$ cat src/rtl/uart_rx_core.sv
// Oversampled UART receiver with programmable divider, LSB-first data and valid/ready output.
// Optional parity check is compiled in when UART_RX_PARITY_EN is defined.
module uart_rx_core #(
    parameter int CLK_DIV    = 27,
    parameter int OVS        = 16,
    parameter int DATA_BITS  = 8,
    parameter int PARITY_ODD = 0
) (
    input  logic                 clk,
    input  logic                 n_rst,
    input  logic                 rxd,
    output logic [DATA_BITS-1:0] data,
    output logic                 data_valid,
    input  logic                 data_ready,
    output logic                 frame_err,
    output logic                 parity_err,
    output logic                 overrun
);

    // state  | meaning
    // IDLE   | line idle, waiting for a 1->0 edge on rxd_s
    // START  | timing to mid start bit to confirm it is still low
    // DATA   | sampling DATA_BITS data bits at mid-bit, LSB first
    // PARITY | sampling the parity bit (only with UART_RX_PARITY_EN)
    // STOP   | sampling mid stop bit, then deliver / flag the word
    typedef enum logic [2:0] {
        IDLE   = 3'd0,
        START  = 3'd1,
        DATA   = 3'd2,
        PARITY = 3'd3,
        STOP   = 3'd4
    } state_t;

    localparam int TW = (CLK_DIV > 1) ? $clog2(CLK_DIV) : 1;
    localparam int OW = $clog2(OVS);
    localparam int BW = $clog2(DATA_BITS + 1);

    if ((OVS % 2) != 0 || OVS < 4) begin : g_bad_ovs
        $error("uart_rx_core: OVS must be even and >= 4");
    end
    if (DATA_BITS < 5 || DATA_BITS > 9) begin : g_bad_bits
        $error("uart_rx_core: DATA_BITS must be 5..9");
    end
    if (PARITY_ODD != 0 && PARITY_ODD != 1) begin : g_bad_par
        $error("uart_rx_core: PARITY_ODD must be 0 or 1");
    end

    state_t                 state;
    logic                   rxd_m;
    logic                   rxd_s;
    logic                   rxd_q;
    logic [TW-1:0]          tick_cnt;
    logic [OW-1:0]          ovs_cnt;
    logic [BW-1:0]          bit_cnt;
    logic [DATA_BITS-1:0]   shift_reg;
    logic                   par_bad;
    logic                   tick;
    logic                   ovs_last;
    logic                   ovs_half;

    assign tick     = (tick_cnt == TW'(CLK_DIV - 1));
    assign ovs_last = (ovs_cnt == OW'(OVS - 1));
    assign ovs_half = (ovs_cnt == OW'(OVS / 2 - 1));

    always_ff @(posedge clk or negedge n_rst) begin
        if (!n_rst) begin
            state      <= IDLE;
            rxd_m      <= 1'b1;
            rxd_s      <= 1'b1;
            rxd_q      <= 1'b1;
            tick_cnt   <= '0;
            ovs_cnt    <= '0;
            bit_cnt    <= '0;
            shift_reg  <= '0;
            par_bad    <= 1'b0;
            data       <= '0;
            data_valid <= 1'b0;
            frame_err  <= 1'b0;
            parity_err <= 1'b0;
            overrun    <= 1'b0;
        end else begin
            rxd_m      <= rxd;
            rxd_s      <= rxd_m;
            rxd_q      <= rxd_s;
            frame_err  <= 1'b0;
            parity_err <= 1'b0;
            overrun    <= 1'b0;

            if (data_valid && data_ready) begin
                data_valid <= 1'b0;
            end

            // Held at 0 in IDLE so the first tick lands CLK_DIV cycles after the edge.
            if (state == IDLE || tick) begin
                tick_cnt <= '0;
            end else begin
                tick_cnt <= tick_cnt + 1'b1;
            end

            case (state)
                IDLE: begin
                    if (rxd_q && !rxd_s) begin
                        state   <= START;
                        ovs_cnt <= '0;
                    end
                end

                START: begin
                    if (tick) begin
                        if (ovs_half) begin
                            ovs_cnt <= '0;
                            if (!rxd_s) begin
                                state   <= DATA;
                                bit_cnt <= '0;
                                par_bad <= 1'b0;
                            end else begin
                                state <= IDLE;
                            end
                        end else begin
                            ovs_cnt <= ovs_cnt + 1'b1;
                        end
                    end
                end

                DATA: begin
                    if (tick) begin
                        if (ovs_last) begin
                            ovs_cnt   <= '0;
                            shift_reg <= {rxd_s, shift_reg[DATA_BITS-1:1]};
                            bit_cnt   <= bit_cnt + 1'b1;
                            if (bit_cnt == BW'(DATA_BITS - 1)) begin
`ifdef UART_RX_PARITY_EN
                                state <= PARITY;
`else
                                state <= STOP;
`endif
                            end
                        end else begin
                            ovs_cnt <= ovs_cnt + 1'b1;
                        end
                    end
                end

`ifdef UART_RX_PARITY_EN
                PARITY: begin
                    if (tick) begin
                        if (ovs_last) begin
                            ovs_cnt <= '0;
                            state   <= STOP;
                            // Ones across data plus parity bit must be even (or odd).
                            if ((^shift_reg ^ rxd_s) != (PARITY_ODD != 0)) begin
                                par_bad    <= 1'b1;
                                parity_err <= 1'b1;
                            end
                        end else begin
                            ovs_cnt <= ovs_cnt + 1'b1;
                        end
                    end
                end
`endif

                STOP: begin
                    if (tick) begin
                        if (ovs_last) begin
                            ovs_cnt <= '0;
                            state   <= IDLE;
                            if (!rxd_s) begin
                                frame_err <= 1'b1;
                            end else if (!par_bad) begin
                                if (!data_valid || data_ready) begin
                                    data       <= shift_reg;
                                    data_valid <= 1'b1;
                                end else begin
                                    overrun <= 1'b1;
                                end
                            end
                        end else begin
                            ovs_cnt <= ovs_cnt + 1'b1;
                        end
                    end
                end

                default: state <= IDLE;
            endcase
        end
    end

endmodule

$ cat config.mk
export PLATFORM = ihp-sg13g2
export DESIGN_NAME = uart_rx_core
export DESIGN_NICKNAME = d
export VERILOG_FILES = /design/src/rtl/uart_rx_core.sv
export SDC_FILE = /design/constraint.sdc
export NUM_CORES = 1
export LEC_CHECK = 0
export BUFFER_PORTS_ARGS = -buffer_cell sg13g2_buf_4
export CAP_MARGIN = 20
export CORE_AREA = 20 20 103 106
export CTS_CLUSTER_SIZE = 5
export DETAILED_ROUTE_END_ITERATION = 7
export DIE_AREA = 0 0 123 126
export PLACE_DENSITY = 0.69
export REMOVE_ABC_BUFFERS = 1
export SLEW_MARGIN = 5
export SYNTH_ARGS = -nofsm -noshare
export SYNTH_HDL_FRONTEND = slang
export SYNTH_SLANG_ARGS = --single-unit
$ cat constraint.sdc
create_clock -name clk -period 2.1 [get_ports clk]
set_clock_uncertainty 0.15 [all_clocks]
set_input_delay 0.315 -clock clk [delete_from_list [all_inputs] [get_ports clk]]
set_output_delay 0.315 -clock clk [all_outputs]
set_load 0.02 [all_outputs]
==> metrics.md, run 1 <==
| Metric | Value |
|---|---|
| I/O pins | `16` |
| Seq. cell area | `roughly 0.0019 mm²` |
| Flops & latches, synth | `38` |
| Finished Core Util | `0.5344` |
| DR vias | `1283` |
| Final nets | `201` |
| Initial DRT Pass Iterations | `4` |
| Worst Path Arrival | `1.47 ns` |
| Area grow syn2layout | `10.49%` |
| Placer's final routability congestion estimate | `slightly above 0.5` |
| Maximum VDD drop | `between 3 and 4 mV` |
| Final Setup Violations | `0` |
| Crit Path Category | `reg -> reg` |
| Status | `finished, final reports clean` |
| DIE HEIGHT | `126 µm` |
| Top cells by count, synth | `dfrbpq_1, mux2_1, nor2_1` |
| CTS root buffer | `buf_4` |
| P_leak | `~220 nW` |
| Total congestion overflow | `0` |
| Worst hold path type | `reg -> reg` |
| Max-fanout violation count | `0` |
| Worst-Skew Late Latency | `0.22 ns` |
| Tot Pwr | `around 1.7 mW` |
| Post-Layout Cell Count | `197` |
| CTS buffer count | `9` |
| GRT Overall Usage | `0.04562` |
| Critical Path RT | `between 2 and 2.5 ns` |
| Cts hold-fix bufs | `0` |
| # Max-Cap Violations | `0` |
| Synth Cell Area | `0.003320 mm²` |
| Die W | `123 µm` |
| Least-Margin Pin Slew | `0.4600 ns` |
| DR DRC count | `0` |
| Clock Sinks | `38` |
| Drt wl/cell | `23.90 µm` |
| HPWL after DPL | `3.587 mm` |
| Die area | `0.01550 mm²` |
| Clock slew at reported path FFs | `0.04 ns` |
| Warnings from Yosys | `1` |
| Largest net degree at the start of global routing | `9` |
| Synth area leaders | `dfrbpq_1, mux2_1, nand3b_1` |
| Cell Pwr Density | `464.7 mW/mm²` |
| Minimum clock period | `1.524 ns` |
| Final-report hold violation count | `0` |
| Cell taking the most area after synthesis | `dfrbpq_1` |
| Initial antenna violation count | `0` |
| Core Region | `0.006866 mm²` |
| H-tree levels | `3` |
| Most common flop cell mapped by yosys | `dfrbpq_1` |
| Via/cell ratio | `6.513` |
| Final WS setup | `0.5761 ns` |
| First-pass GRT wire length | `7.977 mm` |
| Unrepaired setup endpoints after global routing | `no` |
| CP max FO | `8` |
| Syn_area_per_cell | `20.00 µm²` |
| Vias in the first global route | `1337` |
| Max Clk Rate | `656.2 MHz` |
| Final WL | `4.708 mm` |
| TAP cells | `0` |
| WHS | `roughly 0.053 ns` |
| Crit share post-route | `0.7257` |
| Share of cells above drive strength 1 | `0.1523` |
| Seq/Total Area, Yosys | `0.5607` |
| Cts repair resizes | `0` |
| Distinct cell type count after synthesis | `35` |
| Yosys top cell area share | `0.5607` |
| Initial DRC count | `71` |
| CP startpoint kind | `flip-flop` |
| Clock buffer depth | `2` |
| Initial core utilization | `0.4836` |
| Place WS | `0.5802 ns` |
| Post-place instance area | `0.003527 mm²` |
| Fin area | `0.003669 mm²` |
| Area of the multi-input gates | `roughly 0.0013 mm²` |
| Most common cell in the netlist | `dfrbpq_1` |
| Site Rows | `22` |
| Post-route ant nets | `0` |
| Sum Neg Setup Slack | `0 ns` |
| CTS tree | `done` |
| Relative slew slack | `0.8166` |
| Post-CTS setup buffers | `0` |
| Placed Cells | `186` |
| Syn Inst Count | `166` |
| Port buffer count | `14` |
| Final slew viol count | `0` |
| Fillers | `360` |
| Crit. End Element | `flip-flop` |
| N_diodes | `0` |
==> critical path, stage by stage (launching register included) <==
cell      delay, ns
dfrbpq_1       0.27
and4_1         0.23
nand4_1        0.12
buf_1          0.16
nor2_2         0.08
buf_1          0.20
mux2_1         0.21
==> path summary, 6_finish.rpt <==
check	slack (ns)	cells after the start	startpoint	endpoint
worst max-delay path	0.58	6	ovs_cnt[3]	shift_reg[6]
worst min-delay path	0.05	0	rxd_m	rxd_s
worst max register to register	0.58	6	ovs_cnt[3]	shift_reg[6]
worst min register to register	0.05	0	rxd_m	rxd_s
max in group asynchronous	1.18	3	n_rst	shift_reg[3]
min in group asynchronous	0.16	1	n_rst	shift_reg[0]
==> power breakdown <==
part | internal, mW | switching (mW)
logic | 0.125 | 0.124
registers | 1.08 | 0.0666
clock network | 0.160 | 0.153
total | 1.36 | 0.343
==> cells in the final DEF (no fill, tap or decap), types with 3 or more instances in the layout <==
| master | n |
|---|---|
| nand2_1 | 4 |
| nor3_1 | 4 |
| nor2_1 | 13 |
| buf_4 | 23 |
| dfrbpq_1 | 38 |
| mux2_1 | 20 |
| nand3b_1 | 8 |
| nor2b_1 | 3 |
| nand2b_1 | 7 |
| a21oi_1 | 3 |
| nand4_1 | 8 |
| nor4_1 | 5 |
| buf_1 | 13 |
| o21ai_1 | 5 |
| xor2_1 | 3 |
| nand3_1 | 6 |
| inv_1 | 11 |
| a21o_1 | 3 |
==> area by class of cell <==
cell class / instances / share of cell area
Timing Repair Buffer: 27 / 0.08111
Clock buffer: 9 / 0.03561
Inverter: 9 / 0.01335
Sequential cell: 38 / 0.5074
Multi-Input combinational cell: 111 / 0.3576
Tie cell: 1 / 0.001978
Clock inverter: 2 / 0.002967
==> routing by layer <==
metal   vias to the layer above  track usage  wire (µm)
Metal5                        -            0          0
Metal4                        0     0.001550         89
Metal3                       20      0.07002       2090
Metal2                      578       0.1178       2528
Metal1                      685            -          -
==> cells by family (layout without fill, tap and decap cells) <==
logic type	Yosys count	count (layout)	share of synthesized area
DFF	38	38	0.5607
AOI/OAI and AO/OA	15	15	0.04861
buffers and inverters	16	47	0.04208
muxes	20	20	0.1093
other	1	1	0.002186
xor gates and xnor gates	4	4	0.01749
and+or+nand+nor	72	72	0.2197
Power figures use the tool's default switching activity.
==> run 2: changes to the inputs <==
--- a/config.mk
+++ b/config.mk
@@ -11,7 +11,7 @@
 export CTS_CLUSTER_SIZE = 5
 export DETAILED_ROUTE_END_ITERATION = 7
 export DIE_AREA = 0 0 123 126
-export PLACE_DENSITY = 0.69
+export PLACE_DENSITY = 0.72
 export REMOVE_ABC_BUFFERS = 1
 export SLEW_MARGIN = 5
 export SYNTH_ARGS = -nofsm -noshare
==> constraint.sdc (replaced) <==
create_clock -name clk -period 1.2 [get_ports clk]
set_clock_uncertainty 0.15 [all_clocks]
set_input_delay 0.18 -clock clk [delete_from_list [all_inputs] [get_ports clk]]
set_output_delay 0.18 -clock clk [all_outputs]
set_load 0.02 [all_outputs]
==> metrics.md, run 2 (synthesis results as in run 1) <==
| Metric | Value |
|---|---|
| Initial antenna violation count | `0` |
| Share of cells above drive strength 1 | `0.2511` |
| Post-place instance area | `0.003727 mm²` |
| Clock Power Share | `0.181` |
| Worst hold path type | `in -> reg` |
| P_leak | `203.0 nW` |
| HPWL after DPL | `3.987 mm` |
| Crit Path Category | `reg -> reg` |
| Relative slew slack | `0.9091` |
| Unrepaired setup endpoints after global routing | `yes` |
| I/O pins | `16` |
| WP buf/inv | `2` |
| Net switching power figure | `651.2 µW` |
| Commonest non-fill, non-tap cell in the layout | `dfrbpq_1` |
| CP Depth | `6` |
| Critical Path RT | `1.15 ns` |
| Core Region | `0.006866 mm²` |
| CP startpoint kind | `flip-flop` |
| CP top delay family | `simple AND/OR/NAND/NOR gates` |
| Worst Path Arrival | `1.16 ns` |
| DRT Metal2 WL | `2.821 mm` |
| CTS buffer count | `9` |
| Critical-path cell list | `and4_1, nand4_1, buf_1, nor2_2, buf_2, mux2_1` |
| Fillers | `357` |
| Failing checks | `setup timing` |
| TAP cells | `0` |
| Worst-Skew Late Latency | `between 0.2 and 0.25 ns` |
| Final slew viol count | `0` |
| Die area | `0.01550 mm²` |
| Part of the power in registers | `0.632` |
| Drt wl/cell | `23.83 µm` |
| Critical Path Slowest Stage Cell | `dfrbpq_1` |
| Worst r2r src | `ovs_cnt[3]` |
| Clock Sinks | `38` |
| Die W | `123 µm` |
| DR DRC count | `0` |
| Status | `finished, violations left` |
| Maximum VDD drop | `4.398 mV` |
| Fraction of power spent switching nets | `0.2092` |
| CP max FO | `3` |
| Max Clk Rate | `830.5 MHz` |
| Post-Layout Cell Count | `roughly 220` |
| Reg2reg path depth | `6` |
| Site Rows | `22` |
| # Max-Cap Violations | `0` |
| Placed Cells | `205` |
| R2r setup slk | `-0.004 ns` |
| Pint | `2.462 mW` |
| Placer's final routability congestion estimate | `between 0.5 and 0.6` |
| Metal3 Wirelength | `2.364 mm` |
| Final WL | `between 5 and 6 mm` |
| Max-fanout violation count | `0` |
| Worst hold start | `data_ready` |
| Hold EP | `overrun` |
| Total length of routed Metal4 wires | `122 µm` |
| Most frequent cells in the layout | `dfrbpq_1, buf_4, buf_1` |
| Fin area | `0.004006 mm²` |
| Least-Margin Pin Slew | `roughly 0.23 ns` |
| Minimum clock period | `1.204 ns` |
| CTS root buffer | `buf_4` |
| Crit share post-route | `1.003` |
| H-tree levels | `3` |
| Cell Pwr Density | `around 780 mW/mm²` |
| Total congestion overflow | `0` |
| WHS | `0.05626 ns` |
| Initial DRT Pass Iterations | `4` |
| First-pass GRT wire length | `8.978 mm` |
| Worst r2r dst | `shift_reg[2]` |
| Hold depth | `3` |
| Final nets | `227` |
| CP startpoint | `ovs_cnt[3]` |
| Area grow syn2layout | `20.66%` |
| Initial core utilization | `0.4836` |
| Clock slew at reported path FFs | `about 0.050 ns` |
| Largest net degree at the start of global routing | `9` |
| Initial DRC count | `82` |
| Final Setup Violations | `1` |
| Post-route ant nets | `0` |
| Finished Core Util | `0.5835` |
| GRT Overall Usage | `0.05205` |
| CTS tree | `done` |
| Port buffer count | `14` |
| N_diodes | `0` |
| Max incr delay on CP | `0.19 ns` |
| Vias in the first global route | `1481` |
| DIE HEIGHT | `126 µm` |
| Tot Pwr | `3.113 mW` |
| Via/cell ratio | `6.327` |
| Crit. End Element | `flip-flop` |
| Final WS setup | `-0.004063 ns` |
| Clock buffer depth | `2` |
| Combinational power share | `0.188` |
| Final-report hold violation count | `0` |
| DR vias | `1411` |
run 2: worst max-delay path by stage:
stage                         endpoint  slack [ns]
after floorplan                data[0]       -0.26
after CTS                   bit_cnt[2]       0.003
final                     shift_reg[2]      -0.004
after detailed placement    bit_cnt[2]       -0.08
after global routing      shift_reg[2]       -0.06
after global placement      bit_cnt[3]        0.01
run 2: timing repair:
action	in CTS	in global routing
gates resized for setup	2	14
setup buffers	1	4
endpoints found under the hold margin	1	3
gates cloned	0	0
pin swaps	4	6
setup endpoints to repair	3	23
hold buffers	1	1
run 2: final cells by class:
class	count	area, µm²	share of cell area
clock buffer	9	130.6	0.03261
clock inverter	2	10.89	0.002717
inverter	9	48.99	0.01223
multi-input combinational	111	1357	0.3388
sequential	38	1869	0.4665
tie	1	7.258	0.001812
timing repair buffer	53	582.4	0.1454
run 2: power by group through the flow:
stage / sequential, mW / combinational (mW) / clock [mW]
final: 1.97 / 0.585 / 0.562
after global routing: 1.98 / 0.651 / 0.631
after floorplan: 2.00 / 0.326 / 0
after global placement: 1.97 / 0.525 / 0
after detailed placement: 1.97 / 0.570 / 0
after CTS: 1.96 / 0.564 / 0.579
run 2: per-stage QoR:
| step | worst slack, ns | TNS (ns) |
|---|---|---|
| finish | -0.004063 | -0.004063 |
| global route | -0.06155 | -0.4289 |
| CTS | 0.002959 | 0 |
| detailed placement | -0.08022 | -0.1620 |
| global placement | 0.01313 | 0 |
| floorplan | -0.2563 | -4.401 |
run 2: routing by layer:
layer	track usage	share of wire	up-vias
Metal1	-	-	732
Metal2	0.1345	0.53	659
Metal3	0.07838	0.44	18
Metal4	0.003720	0.023	2
Metal5	0	0.0013	-
run 2: worst reg2reg max path: cells and delay by family, from the launching register on:
kind / cells / stage delay (ns)
buffers and inverters: 2 / 0.22
AND/OR/NAND/NOR: 3 / 0.36
multiplexers: 1 / 0.16
flip-flops: 1 / 0.19
==> run 3: changes to the inputs <==
--- a/config.mk
+++ b/config.mk
@@ -5,13 +5,14 @@
 export SDC_FILE = /design/constraint.sdc
 export NUM_CORES = 1
 export LEC_CHECK = 0
+export ABC_AREA = 1
 export BUFFER_PORTS_ARGS = -buffer_cell sg13g2_buf_4
 export CAP_MARGIN = 20
-export CORE_AREA = 20 20 103 106
+export CORE_AREA = 20 20 101 104
 export CTS_CLUSTER_SIZE = 5
 export DETAILED_ROUTE_END_ITERATION = 7
-export DIE_AREA = 0 0 123 126
-export PLACE_DENSITY = 0.72
+export DIE_AREA = 0 0 121 124
+export PLACE_DENSITY = 0.73
 export REMOVE_ABC_BUFFERS = 1
 export SLEW_MARGIN = 5
 export SYNTH_ARGS = -nofsm -noshare
==> metrics.md, run 3 <==
| Metric | Value |
|---|---|
| Part of the power in registers | `0.604` |
| Critical-path cell list | `inv_2, nand3_1, nor2_2, nand3_1, buf_4, o21ai_1` |
| Unrepaired setup endpoints after global routing | `yes` |
| Minimum clock period | `1.181 ns` |
| Most frequent cells in the layout | `nand2_1, buf_1, dfrbpq_1` |
| Flops & latches, synth | `38` |
| # Max-Cap Violations | `0` |
| Core Region | `0.006401 mm²` |
| DRT Metal2 WL | `2.618 mm` |
| WHS | `0.04735 ns` |
| Commonest non-fill, non-tap cell in the layout | `nand2_1` |
| Fraction of power spent switching nets | `0.2346` |
| Largest net degree at the start of global routing | `9` |
| Hold EP | `rxd_s` |
| DR vias | `1390` |
| CTS buffer count | `9` |
| Combinational power share | `0.225` |
| DIE HEIGHT | `124 µm` |
| Yosys top cell area share | `0.5866` |
| Synth area leaders | `dfrbpq_1, nand2_1, o21ai_1` |
| Worst r2r src | `state[1]` |
| Fin area | `slightly below 0.004 mm²` |
| Worst Path Arrival | `roughly 1.1 ns` |
| Pint | `2.483 mW` |
| Most common cell in the netlist | `nand2_1` |
| Initial DRT Pass Iterations | `4` |
| Initial DRC count | `between 40 and 50` |
| Total length of routed Metal4 wires | `between 70 and 80 µm` |
| Clock buffer depth | `2` |
| Seq. cell area | `0.001872 mm²` |
| Clock slew at reported path FFs | `0.04 ns` |
| Maximum VDD drop | `8.268 mV` |
| Final nets | `271` |
| Post-place instance area | `0.003563 mm²` |
| Sum Neg Setup Slack | `0 ns` |
| GRT Overall Usage | `0.04714` |
| Crit share post-route | `0.9841` |
| Top cell by count, worst path | `nand3_1` |
| H-tree levels | `3` |
| Syn Inst Count | `~200` |
| CP top delay family | `simple AND/OR/NAND/NOR gates` |
| Drt wl/cell | `17.66 µm` |
| CTS tree | `done` |
| Metal3 Wirelength | `2.022 mm` |
| Final WL | `4.715 mm` |
| CP startpoint kind | `flip-flop` |
| Top cells by count, synth | `nand2_1, dfrbpq_1, inv_1` |
| Synth Cell Area | `0.003173 mm²` |
| Die area | `0.01500 mm²` |
| WP buf/inv | `2` |
| Die W | `121 µm` |
| HPWL after DPL | `3.417 mm` |
| Finished Core Util | `0.6120` |
| Max Clk Rate | `approximately 850 MHz` |
| N_diodes | `0` |
| Crit Path Category | `reg -> reg` |
| Seq/Total Area, Yosys | `0.5866` |
| Fillers | `between 300 and 400` |
| Least-Margin Pin Slew | `0.2260 ns` |
| Max incr delay on CP | `approximately 0.21 ns` |
| Final Setup Violations | `0` |
| Post-route ant nets | `0` |
| Warnings from Yosys | `1` |
| Crit. End Element | `flip-flop` |
| CTS root buffer | `buf_4` |
| Vias in the first global route | `1434` |
| Max-fanout violation count | `0` |
| Port buffer count | `14` |
| CP max FO | `8` |
| Net switching power figure | `761.2 µW` |
| Clock Sinks | `38` |
| DR DRC count | `0` |
| Initial antenna violation count | `0` |
| Most common flop cell mapped by yosys | `dfrbpq_1` |
| Via/cell ratio | `between 5 and 6` |
| Worst hold path type | `reg -> reg` |
| Area of the multi-input gates | `approximately 0.0012 mm²` |
| Worst-Skew Late Latency | `0.22 ns` |
| R2r setup slk | `between 0.015 and 0.02 ns` |
| Hold depth | `0` |
| Syn_area_per_cell | `15.95 µm²` |
| Area grow syn2layout | `23.44%` |
| Cell taking the most area after synthesis | `dfrbpq_1` |
| Cell Pwr Density | `828.3 mW/mm²` |
| Relative slew slack | `0.9099` |
| First-pass GRT wire length | `7.833 mm` |
| Share of cells above drive strength 1 | `0.2397` |
| Clock Power Share | `0.171` |
| Worst hold start | `rxd_m` |
| Final-report hold violation count | `0` |
| P_leak | `between 150 and 200 nW` |
| Site Rows | `21` |
| I/O pins | `16` |
| Worst r2r dst | `data[6]` |
| Tot Pwr | `approximately 3.2 mW` |
| Critical Path RT | `1.14 ns` |
| Status | `finished, final reports clean` |
| Reg2reg path depth | `6` |
| Distinct cell type count after synthesis | `22` |
| Total congestion overflow | `0` |
| Critical Path Slowest Stage Cell | `dfrbpq_2` |
| Final slew viol count | `0` |
| TAP cells | `0` |
| Initial core utilization | `0.4957` |
| Placer's final routability congestion estimate | `0.4753` |
[run 3: stage by stage]
step           setup WS [ns]  cells
2_1_floorplan        -0.2017    195
3_3_place_gp        -0.02740    242
3_5_place_dp        -0.05218    242
4_1_cts             0.005626    258
5_1_grt              -0.1049    267
6_report             0.01903    267
[run 3: worst max path at each step]
stage,start,endpoint,cells after the start
floorplan,tick_cnt[0],data[0],5
global placement,ovs_cnt[1],state[1],10
detailed placement,ovs_cnt[0],state[0],10
CTS,tick_cnt[2],ovs_cnt[1],7
global route,state[1],data[6],6
finish,state[1],data[6],6
[run 3: cells by family after synthesis]
family	share of synthesized area
AOI/OAI and AO/OA	0.07318
other	0.002287
xor gates and xnor gates	0.004574
and+or+nand+nor	0.2676
DFF	0.5866
buffers and inverters	0.06575
[run 3: power groups by stage]
| stage | Clock [mW] | Combinational [mW] | Sequential (mW) |
|---|---|---|---|
| after floorplan | 0 | 0.409 | 1.96 |
| after global placement | 0 | 0.597 | 1.95 |
| after detailed placement | 0 | 0.601 | 1.96 |
| after CTS | 0.576 | 0.622 | 1.94 |
| after global routing | 0.626 | 0.817 | 1.96 |
| final | 0.554 | 0.731 | 1.96 |
[run 3: cell type report]
class,count,share of cell area
clock buffers,9,0.03335
inverters,23,0.03335
repair buffers,61,0.1561
multi-input cells,133,0.2946
tie cells,1,0.001853
flip-flops and latches,38,0.4780
clock inverters,2,0.002779
[run 3: worst register-to-register path, stage by stage (launching register included)]
cell	delay [ns]
dfrbpq_2	0.21
inv_2	0.04
nand3_1	0.15
nor2_2	0.11
nand3_1	0.16
buf_4	0.14
o21ai_1	0.10
[run 3: timing repair]
item	in CTS	in global routing
endpoints found under the hold margin	1	4
pin swaps	2	14
hold buffers	1	1
resized for setup	3	27
setup endpoints to repair	15	27
setup buffers	4	10
[run 3: metal layers]
metal,part of all wire,global-route usage
Metal5,0,0
Metal4,0.016,0
Metal3,0.43,0.07463
Metal2,0.56,0.1183
